[src/rtl/alu_arbiter.sv]
// Round-robin sequencer sharing one combinational ALU between two requesters.
// Operands are held stable for a per-op latency so DIV/MUL can be multi-cycle paths.
//
// state | meaning
// IDLE  | no operation in flight, requests accepted
// EXEC  | ALU inputs held from operand registers, latency counter running
// DONE  | response valid this cycle, a new request may be accepted
module alu_arbiter #(
    parameter int unsigned LAT_MUL = 2,
    parameter int unsigned LAT_DIV = 4
) (
    input  logic        clk,
    input  logic        reset,
    input  logic [1:0]  req_valid,
    output logic [1:0]  req_ready,
    input  logic [31:0] req0_a,
    input  logic [31:0] req0_b,
    input  logic [2:0]  req0_ctrl,
    input  logic [31:0] req1_a,
    input  logic [31:0] req1_b,
    input  logic [2:0]  req1_ctrl,
    output logic [31:0] alu_a,
    output logic [31:0] alu_b,
    output logic [2:0]  alu_ctrl,
    input  logic [31:0] alu_result,
    input  logic [31:0] alu_resulthi,
    input  logic [3:0]  alu_flags,
    output logic        rsp_valid,
    output logic        rsp_id,
    output logic [31:0] rsp_result,
    output logic [31:0] rsp_resulthi,
    output logic [3:0]  rsp_flags,
    output logic        rsp_divzero,
    output logic        busy
);

    localparam logic [3:0] MUL_M1 = 4'(LAT_MUL - 1);
    localparam logic [3:0] DIV_M1 = 4'(LAT_DIV - 1);
    localparam logic [2:0] OP_DIV = 3'b100;

    typedef enum logic [1:0] {
        S_IDLE = 2'd0,
        S_EXEC = 2'd1,
        S_DONE = 2'd2
    } state_t;

    state_t      state_q, state_d;
    logic [3:0]  cnt_q, cnt_d;
    logic        last_q, last_d;
    logic [31:0] opa_q, opa_d;
    logic [31:0] opb_q, opb_d;
    logic [2:0]  ctrl_q, ctrl_d;
    logic        id_q, id_d;
    logic        rid_q, rid_d;
    logic [31:0] rres_q, rres_d;
    logic [31:0] rhi_q, rhi_d;
    logic [3:0]  rflg_q, rflg_d;
    logic        rdz_q, rdz_d;

    logic        can_accept;
    logic        accept;
    logic        win;
    logic        op_divzero;

    function automatic logic [3:0] lat_m1(input logic [2:0] c);
        case (c)
            3'b100:                 return DIV_M1;
            3'b101, 3'b110, 3'b111: return MUL_M1;
            default:                return 4'd0;
        endcase
    endfunction

    assign op_divzero = (ctrl_q == OP_DIV) && (opb_q == 32'd0);

    always_comb begin
        state_d    = state_q;
        cnt_d      = cnt_q;
        last_d     = last_q;
        opa_d      = opa_q;
        opb_d      = opb_q;
        ctrl_d     = ctrl_q;
        id_d       = id_q;
        rid_d      = rid_q;
        rres_d     = rres_q;
        rhi_d      = rhi_q;
        rflg_d     = rflg_q;
        rdz_d      = rdz_q;
        req_ready  = 2'b00;

        can_accept = reset && (state_q != S_EXEC);
        win        = (req_valid == 2'b11) ? ~last_q : req_valid[1];
        accept     = can_accept && (req_valid != 2'b00);

        case (state_q)
            S_IDLE: begin
                if (accept) state_d = S_EXEC;
            end
            S_EXEC: begin
                if (cnt_q == 4'd0) begin
                    state_d = S_DONE;
                    rid_d   = id_q;
                    // Divide by zero never reaches the response; ALU saw b=1 instead.
                    if (op_divzero) begin
                        rres_d = 32'hFFFF_FFFF;
                        rhi_d  = 32'd0;
                        rflg_d = 4'b1000;
                        rdz_d  = 1'b1;
                    end else begin
                        rres_d = alu_result;
                        rhi_d  = alu_resulthi;
                        rflg_d = alu_flags;
                        rdz_d  = 1'b0;
                    end
                end else begin
                    cnt_d = cnt_q - 4'd1;
                end
            end
            S_DONE: begin
                state_d = accept ? S_EXEC : S_IDLE;
            end
            default: state_d = S_IDLE;
        endcase

        if (accept) begin
            req_ready[win] = 1'b1;
            last_d         = win;
            id_d           = win;
            opa_d          = win ? req1_a    : req0_a;
            opb_d          = win ? req1_b    : req0_b;
            ctrl_d         = win ? req1_ctrl : req0_ctrl;
            cnt_d          = lat_m1(win ? req1_ctrl : req0_ctrl);
        end
    end

    always_ff @(posedge clk) begin
        if (!reset) begin
            state_q <= S_IDLE;
            cnt_q   <= 4'd0;
            last_q  <= 1'b1;
            opa_q   <= 32'd0;
            opb_q   <= 32'd0;
            ctrl_q  <= 3'd0;
            id_q    <= 1'b0;
            rid_q   <= 1'b0;
            rres_q  <= 32'd0;
            rhi_q   <= 32'd0;
            rflg_q  <= 4'd0;
            rdz_q   <= 1'b0;
        end else begin
            state_q <= state_d;
            cnt_q   <= cnt_d;
            last_q  <= last_d;
            opa_q   <= opa_d;
            opb_q   <= opb_d;
            ctrl_q  <= ctrl_d;
            id_q    <= id_d;
            rid_q   <= rid_d;
            rres_q  <= rres_d;
            rhi_q   <= rhi_d;
            rflg_q  <= rflg_d;
            rdz_q   <= rdz_d;
        end
    end

    assign alu_a        = opa_q;
    assign alu_b        = ((state_q == S_EXEC) && op_divzero) ? 32'd1 : opb_q;
    assign alu_ctrl     = ctrl_q;
    assign busy         = (state_q == S_EXEC);
    // A response pending in DONE is dropped when reset is already low.
    assign rsp_valid    = (state_q == S_DONE) && reset;
    assign rsp_id       = rid_q;
    assign rsp_result   = rres_q;
    assign rsp_resulthi = rhi_q;
    assign rsp_flags    = rflg_q;
    assign rsp_divzero  = rdz_q;

endmodule
[config.mk]
export PLATFORM = ihp-sg13g2
export DESIGN_NAME = alu_arbiter
export DESIGN_NICKNAME = d
export VERILOG_FILES = /design/src/rtl/alu_arbiter.sv
export SDC_FILE = /design/constraint.sdc
export NUM_CORES = 1
export LEC_CHECK = 0
export ABC_CLOCK_PERIOD_IN_PS = 2300
export CORE_UTILIZATION = 35
export CTS_BUF_LIST = sg13g2_buf_4 sg13g2_buf_8
export DETAILED_ROUTE_END_ITERATION = 8
export DONT_BUFFER_PORTS = 1
export HOLD_SLACK_MARGIN = 0.06
export MAX_ROUTING_LAYER = Metal4
export PLACE_DENSITY = 0.49
export SLEW_MARGIN = 20
export SYNTH_ARGS = -nofsm -noshare
export SYNTH_HDL_FRONTEND = slang
export SYNTH_SLANG_ARGS = --single-unit
[constraint.sdc]
create_clock -name clk -period 2.3 [get_ports clk]
set_input_delay 0.46 -clock clk [delete_from_list [all_inputs] [get_ports clk]]
set_output_delay 0.46 -clock clk [all_outputs]
set_load 0.01 [all_outputs]
==> impl.org, run 1 <==
** Run status
- Run status :: finished, violations left
- The final reports fail on max-fanout violations.

** Detailed routing
- Detailed-route DRC error count :: 0
- Total iterations of the first detailed-routing run :: 4
- Vias per cell :: 6.06
- Routed len/inst :: 33.9 um
- Across all layers, the routed design uses 7385 vias.
- Antenna Violating Nets Remaining :: 0
- For this block, the routed nets add up to 41300 um of wire.
- Violation count after the first detailed-route iteration :: 252

** STA
- Final clock skew :: 0.00657 ns
- Remaining max-slew budget at the tightest pin :: 86.3%
- Setup repair after global routing missed its margin :: false
- Time the final worst path needs with I/O delays and setup :: 2.07 ns
- Aggregate negative setup slack :: 0 ns
- Total of endpoints with negative setup slack in the final report :: 0
- Hold is met by 0.263 ns.
- Setup WS post-layout :: 0.229 ns
- Based on the critical path, the design can be clocked at up to 0.483 GHz.
- Of the available clock period, the critical path in the final layout requires 90.1%.
- The max-fanout violation count came to 1.
- At the pin with the least slew margin, the transition time is 0.344 ns.
- Count of final max-slew check failures :: 0
- The count of final hold-check violations is 0.

** GRT
- Via count of the first global-routing pass :: 7806
- Number of antenna violations at the first check in global routing :: 0
- Remaining Overflow, GRT :: 0
- Global-route wire length before repair :: 60300 um
- In the global route stage, overall resource usage came out at 12.2%.
- Largest net degree at the start of global routing :: 124

** Clock network
- Hold bufs inserted after CTS :: 0
- Clock latency of the later-clocked register in the worst-skew pair :: 0.30 ns
- In this run, post-CTS repair resized a total of 0 instances.
- Buffers added to address setup during post-CTS repair amount to 0.
- Root buf cell :: sg13g2_buf_8
- After clock tree synthesis, the clock-pin slew on the worst setup and hold paths is 0.03 ns.
- The clock net in this run drives a total of 145 sinks.
- Clock tree from TritonCTS :: built
- Count of H-tree levels built during CTS :: 5
- Max Buffers Root-to-Sink :: 3
- TritonCTS Buffers :: 49

** Pwr
- Share of power burned in registers :: 55.7%
- Switching power share of the total :: 21.5%
- Maximum vdd ir drop :: 8.91 mV
- Power density over the cells :: 408 nW/um^2
- In this run the static leakage power is 1720 nW.
- Net Switching :: 1.53 mW
- In this run, the clock network consumes 34.5% of the power.
- Combinational logic burns 9.8% of the power.
- Internal power component :: 5.59 mW

** Finish
- For this run, the post-layout net count is 1412.
- Cells fill 39.6% of the core in the end.
- The repair_antennas step left the layout with diodes totalling 0.
- Sequential cell area in the final layout :: 7100 sq um
- Compared with the post-synthesis result, the final layout area differs by 10.9%.
- Cells with a size suffix above 1 make up 9.84% of the layout.
- Summing all multi-input logic gate instances after layout gives 6920 sq um.
- Number of fillers in the final layout :: 2853

** Yosys
- Gate Count Post-Synth :: 1041
- Post-synthesis sequential area ratio :: 45.2%
- Count of warnings emitted by yosys :: 1
- In this run, distinct cell masters in the synthesized netlist total 31.
- FF+latch count, synth :: 145
- Post-Syn Area per Cell :: 15.1 sq um
- After synthesis the cells add up to 15700 sq um.
- For this run, the leading register cell type out of synthesis is sg13g2_dfrbpq_1.

** Placed design
- Worst-case setup slack after placement :: 0.465 ns
- Port buffering added 0 buffers.
- Final GP Congestion :: 0.747
- The wire-length estimate of the detail-placed layout is 32500 um.

** Floorplan
- Site Rows :: 55
- I/O Pins :: 347
- Die outline width :: 247 um
- Tap cell count :: 0
- Measured along the y axis, the die boundary spans 247 um.
- For this configuration, the core starts out at a cell density of 35.7%.
- After floorplanning, the core was sized to cover 44000 sq um.
- The floorplan step defined a die boundary enclosing 61000 sq um.

** Hold path
- Class of the worst hold path :: in2reg

** Setup path
- Category of the critical setup timing path :: reg2out
- STA puts the critical path data required time at 1.84 ns.
- The worst setup path is launched from a flip-flop.
- The worst setup path is captured at a primary output.
- Data arrival at the endpoint of the critical path :: 1.61 ns
- Of all nets on the critical path, the largest fanout is 7.

** Job
- Max-capacitance violation count :: 0
cells by family after synthesis:
group           Yosys count  synth area share (%)
simple gates            471                  29.5
compound gates          224                  14.5
buf+inv                 200                  10.8
flops                   145                  45.2
other cells               1                0.0461
through the flow:
| step | total power, mW | cell area, sq um | instances |
|---|---|---|---|
| final | 7.12 | 17400 | 1219 |
| after global routing | 7.44 | 17400 | 1219 |
| after global placement | 4.71 | 16200 | 1155 |
| after CTS | 7.20 | 17400 | 1219 |
| after detailed placement | 4.71 | 16200 | 1155 |
| after floorplan | 4.52 | 16800 | 1185 |
registers in the layout, summed over array words and instances, names as in the netlist:
register      cells
rsp_id            1
rsp_resulthi     32
rsp_divzero       1
rsp_result       32
alu_ctrl          3
state_q           2
last_q            1
opb_q            32
alu_a            32
rsp_flags         4
id_q              1
cnt_q             4
routing by layer:
metal	up-vias	global-route usage [%]	wire length [um]
Metal1	3856	-	-
Metal2	3437	19.9	20400
Metal3	92	15.6	20400
Metal4	0	0	553
Metal5	-	-	0
power by group through the flow:
stage | logic, mW | registers [mW] | clock network [mW]
after CTS | 0.704 | 3.98 | 2.51
after floorplan | 0.622 | 3.90 | 0
after detailed placement | 0.700 | 4.01 | 0
final | 0.700 | 3.97 | 2.45
after global routing | 0.801 | 4.00 | 2.64
after global placement | 0.698 | 4.01 | 0
final cells by class:
class	count	share of cell area [%]
clock buffers	49	6.63
clock inverters	15	0.468
inverters	61	1.91
multi-input cells	695	39.7
flip-flops and latches	145	40.7
tie cells	145	6.03
repair buffers	109	4.59
worst max-delay path: stages (launching register included):
cell	delay, ns
sg13g2_dfrbpq_1	0.22
sg13g2_nor4_1	0.34
sg13g2_nand2_1	0.10
sg13g2_buf_1	0.14
sg13g2_or3_1	0.27
sg13g2_o21ai_1	0.12
sg13g2_buf_2	0.12
placed cells by master, fill, tap and decap left out, types with 20 or more instances in the layout:
cell and count:
sg13g2_a21oi_1 69, sg13g2_a21oi_2 30, sg13g2_a22oi_1 38, sg13g2_and2_1 38
sg13g2_and3_1 62, sg13g2_buf_1 104, sg13g2_buf_8 49, sg13g2_dfrbpq_1 145
sg13g2_inv_1 75, sg13g2_nand2_1 80, sg13g2_nand3_1 20, sg13g2_nor2_1 97
sg13g2_nor3_1 118, sg13g2_nor4_2 33, sg13g2_o21ai_1 84, sg13g2_tiehi 145
final timing paths:
path	from	end	slack (ns)	depth (start not counted)
worst max register to register	opb_q[16]$_SDFFE_PN0P_	rsp_resulthi[29]$_SDFFE_PN0P_	0.64	8
worst min register to register	id_q$_SDFFE_PN0P_	rsp_id$_SDFFE_PN0P_	0.29	2
worst min-delay path	req1_b[22]	opb_q[22]$_SDFFE_PN0P_	0.26	2
worst max-delay path	opb_q[16]$_SDFFE_PN0P_	alu_b[0]	0.23	6
Yosys cell counts (all sizes together), types with 2 or more instances:
cell type	n	area share, %
dfrbpq	145	45
buf	139	8.7
nor3	119	6.9
a21oi	99	6.7
nor2	97	4.5
o21ai	84	4.8
nand2	81	3.8
and3	62	5.0
inv	61	2.1
nor4	42	5.2
a22oi	38	2.6
and2	38	2.2
nand3	20	1.2
nand2b	3	0.17
or2	3	0.17
a221oi	2	0.18
nand4	2	0.14
or3	2	0.16
(Power assumes the default switching activity.)
==> run 2, diff against run 1 <==
--- a/config.mk
+++ b/config.mk
@@ -7,7 +7,7 @@
 export LEC_CHECK = 0
 export ABC_CLOCK_PERIOD_IN_PS = 2300
 export CORE_UTILIZATION = 35
-export CTS_BUF_LIST = sg13g2_buf_4 sg13g2_buf_8
+export CTS_BUF_LIST = sg13g2_buf_16
 export DETAILED_ROUTE_END_ITERATION = 8
 export DONT_BUFFER_PORTS = 1
 export HOLD_SLACK_MARGIN = 0.06
==> run 2 against run 1 <==
  * The run still ends with max-fanout violations unresolved
  * Power rose by 25%
  * Maximum frequency grew 0.46%
  * Cell area up 6.1%
  * Clock skew about the same
  * Critical path depth is the same
  * Clock power up 73%
  * Via count fell by 0.12%
  * Clock-buffer cell count did not move
  * Sequential cell count unchanged
  * Cell count unchanged
  * Critical path type unchanged
  * Critical endpoint unchanged
  * Largest cell class unchanged
  * Largest power group is now clock
==> impl.org, run 2 (same netlist as run 1, synthesis figures left out) <==
** Run status
- Run status :: finished, violations left
- Violations in the final reports :: max-fanout violations

** Setup path
- Category of the critical setup timing path :: reg2out
- The endpoint arrival time on the critical path is 1.60 ns (about the same).
- The data required time of the worst path came to 1.84 ns (about the same).
- The logic depth of the worst register-to-register path was 8 (unchanged).
- Crit Reg-Reg Endpoint :: rsp_resulthi[24]$_SDFFE_PN0P_
- STA classifies the critical path startpoint as a flip-flop.
- Worst setup path start :: opb_q[16]$_SDFFE_PN0P_
- Maximum fanout encountered on the critical timing path :: 7 (unchanged)
- Crit Reg-Reg Startpoint :: opb_q[16]$_SDFFE_PN0P_
- The slack of the worst reg-to-reg path was 0.63 ns (about the same).
- The worst setup path is captured at a primary output.

** Pwr
- Fraction of power consumed by the clock network :: 47.6% (+13 points)
- The switching share of power was 20.3% (-1.3 points).
- The cell-internal power is 7.12 mW (+27%).
- The largest voltage drop on the vdd net is 11.2 mV (+26%).
- The power dissipated by switching net loads came to 1.81 mW (+18%).
- Combinational cell fraction of total power :: 7.9% (-1.9 points)
- Share of power burned in registers :: 44.5% (-11 points)
- Cell leakage power :: 1680 nW (-1.8%)
- Power density over the cells :: 482 nW/um^2 (+18%)

** Job
- The number of max-cap violations was 0 (unchanged).

** GRT
- Metal4 routing resource usage after global routing :: 0.0142% (+0.014 points)
- Layer with the highest usage after global routing :: Metal2
- The number of global-route vias before repair was 7808 (+0.026%).
- Metal2 Usage GRT :: 20.0% (+0.10 points)
- The first-pass GRT wire length came to 60500 um (+0.21%).
- The maximum number of pins on one net before global-route repair is 124 (unchanged).
- The global routing Metal3 resource utilization was 15.6% (about the same).
- The total routing usage reported by global routing was 12.2% (+0.037 points).
- The aggregate global routing overflow was 0 (unchanged).
- The number of antenna violations at the first check in global routing came to 0 (unchanged).

** STA
- Count of final max-slew check failures :: 0 (unchanged)
- The aggregate negative setup slack is 0 ns (unchanged).
- The remaining max-slew budget at the tightest pin came to 86.4% (about the same).
- Fmax :: 0.485 GHz (+0.46%)
- The actual transition at the worst max-transition pin came to 0.342 ns (-0.00190 ns).
- The share of the cycle needed by the critical path after routing came to 89.6% (-0.41 points).
- The count of final hold-check violations is 0 (unchanged).
- The setup-violating endpoint count in the final report came to 0 (unchanged).
- Pins over their fanout limit :: 1 (unchanged)
- The setup skew after layout is 0.00626 ns (-0.000312 ns).
- Setup repair after global routing missed its margin :: false
- Time the final worst path needs with I/O delays and setup :: 2.06 ns (-0.00952 ns)

** Detailed routing
- The Metal4 layer wire length in the routed design is 475 um (-14%).
- Total Wirelength :: 41500 um (+0.35%)
- The initial DRC count is 291 (+15%).
- Wire length the detailed router placed on Metal2 :: 20500 um (+0.82%)
- Total via count after detailed routing :: 7376 (-0.12%)
- Total iterations of the first detailed-routing run :: 4 (unchanged)
- Detailed-route DRC error count :: 0 (unchanged)
- The Metal3 layer wire length in the routed design is 20500 um (+0.28%).
- Vias per cell :: 6.05 (-0.12%)
- Antenna Violating Nets Remaining :: 0 (unchanged)
- Routed len/inst :: 34.0 um (+0.35%)

** Hold path
- The min-delay analysis places its worst path in the category in2reg.
- The worst hold path cell count came to 2 (unchanged).
- For hold timing, the worst endpoint is opb_q[22]$_SDFFE_PN0P_.
- The worst hold path begins at req1_b[22].

** Finish
- Post-synthesis to final-layout area growth :: 17.7%
- Antenna cell count :: 0 (unchanged)
- Proportion of layout cells with a drive suffix above 1 :: 9.84% (unchanged)
- Final nets :: 1412 (unchanged)
- The final standard cell utilization of the core is 42.1% (+2.4 points).
- The final instance area is 18500 sq um (+6.1%).
- Commonest cells after routing, fill and taps aside :: 145 x sg13g2_dfrbpq_1, 145 x sg13g2_tiehi, 118 x sg13g2_nor3_1
- The final-layout fill cell count came to 2767 (-3.0%).

** Floorplan
- Tap cell count :: 0 (unchanged)
- Die area :: 61000 sq um (unchanged)
- Area of the core :: 44000 sq um (unchanged)
- The placement row count came to 55 (unchanged).
- The boundary pin count came to 347 (unchanged).
- Die outline width :: 247 um (unchanged)
- Die height :: 247 um (unchanged)
- The starting utilization of the core area was 35.7% (unchanged).

** Clock network
- Post-CTS clock slew at the launch and capture registers of the worst setup and hold paths :: 0.02 ns (about the same)
- Root buf cell :: sg13g2_buf_16
- The clock insertion delay at the later pin of the skew report is 0.29 ns (about the same).
- The clock net sink count is 145 (unchanged).
- The number of buffers added to fix hold violations after cts came to 0 (unchanged).
- Number of setup buffers added after CTS :: 0 (unchanged)
- The number of instances resized during post-cts repair was 0 (unchanged).
- Clock tree from TritonCTS :: built
- TritonCTS Buffers :: 49 (unchanged)
- The H-tree depth was 5 (unchanged).
- Max Buffers Root-to-Sink :: 3 (unchanged)

** Placed design
- HPWL after detailed placement :: 32500 um (unchanged)
- The weighted congestion reported at the end of routability-driven placement was 0.747 (unchanged).
- The count of input and output buffers came to 0 (unchanged).
- Cell area after placement :: 16200 sq um (unchanged)
## run 2: cell types whose count changed in the layout (fill, tap and decap cells not counted)
cell / delta
sg13g2_buf_8: -49
sg13g2_buf_16: +49
## run 2: worst max path at each step
| stage | endpoint | slack, ns | cells after the start |
|---|---|---|---|
| detailed placement | alu_b[0] | 0.46 | 6 |
| global placement | alu_b[0] | 0.48 | 6 |
| floorplan | rsp_valid | 0.83 | 5 |
| CTS | alu_b[0] | 0.14 | 6 |
| finish | alu_b[0] | 0.24 | 6 |
| global route | alu_b[0] | 0.03 | 6 |
## run 2: metrics by stage
stage               hold WS [ns]  power (mW)  setup slack [ns]  std cells
finish                     0.278        8.93             0.238       1219
global route               0.246        9.24            0.0337       1219
CTS                        0.249        8.99             0.141       1219
detailed placement         0.288        4.71             0.465       1155
global placement           0.284        4.71             0.484       1155
floorplan                  0.273        4.52             0.826       1185
## run 2: layout make-up
type	instances	area, sq um	area share [%]
multi-input combinational	695	6920	37.4
clock inverter	15	81.6	0.441
timing repair buffer	109	800	4.32
sequential	145	7100	38.4
clock buffer	49	2220	12.0
inverter	61	334	1.80
tie	145	1050	5.69
## run 2: power groups by stage
stage	combinational (mW)	clock (mW)	sequential, mW
2_1_floorplan	0.622	0	3.90
3_3_place_gp	0.698	0	4.01
3_5_place_dp	0.700	0	4.01
4_1_cts	0.705	4.30	3.99
5_1_grt	0.802	4.43	4.01
6_report	0.701	4.25	3.97
## run 2: layer usage
layer | share of wire (%) | vias up
Metal2 | 50 | 3446
Metal1 | - | 3854
Metal5 | 0 | -
Metal4 | 1.1 | 0
Metal3 | 49 | 76
## run 2: critical path, stage by stage, from the launching register on
cell,delay [ns]
sg13g2_dfrbpq_1,0.22
sg13g2_nor4_1,0.34
sg13g2_nand2_1,0.10
sg13g2_buf_1,0.14
sg13g2_or3_1,0.27
sg13g2_o21ai_1,0.12
sg13g2_buf_2,0.12
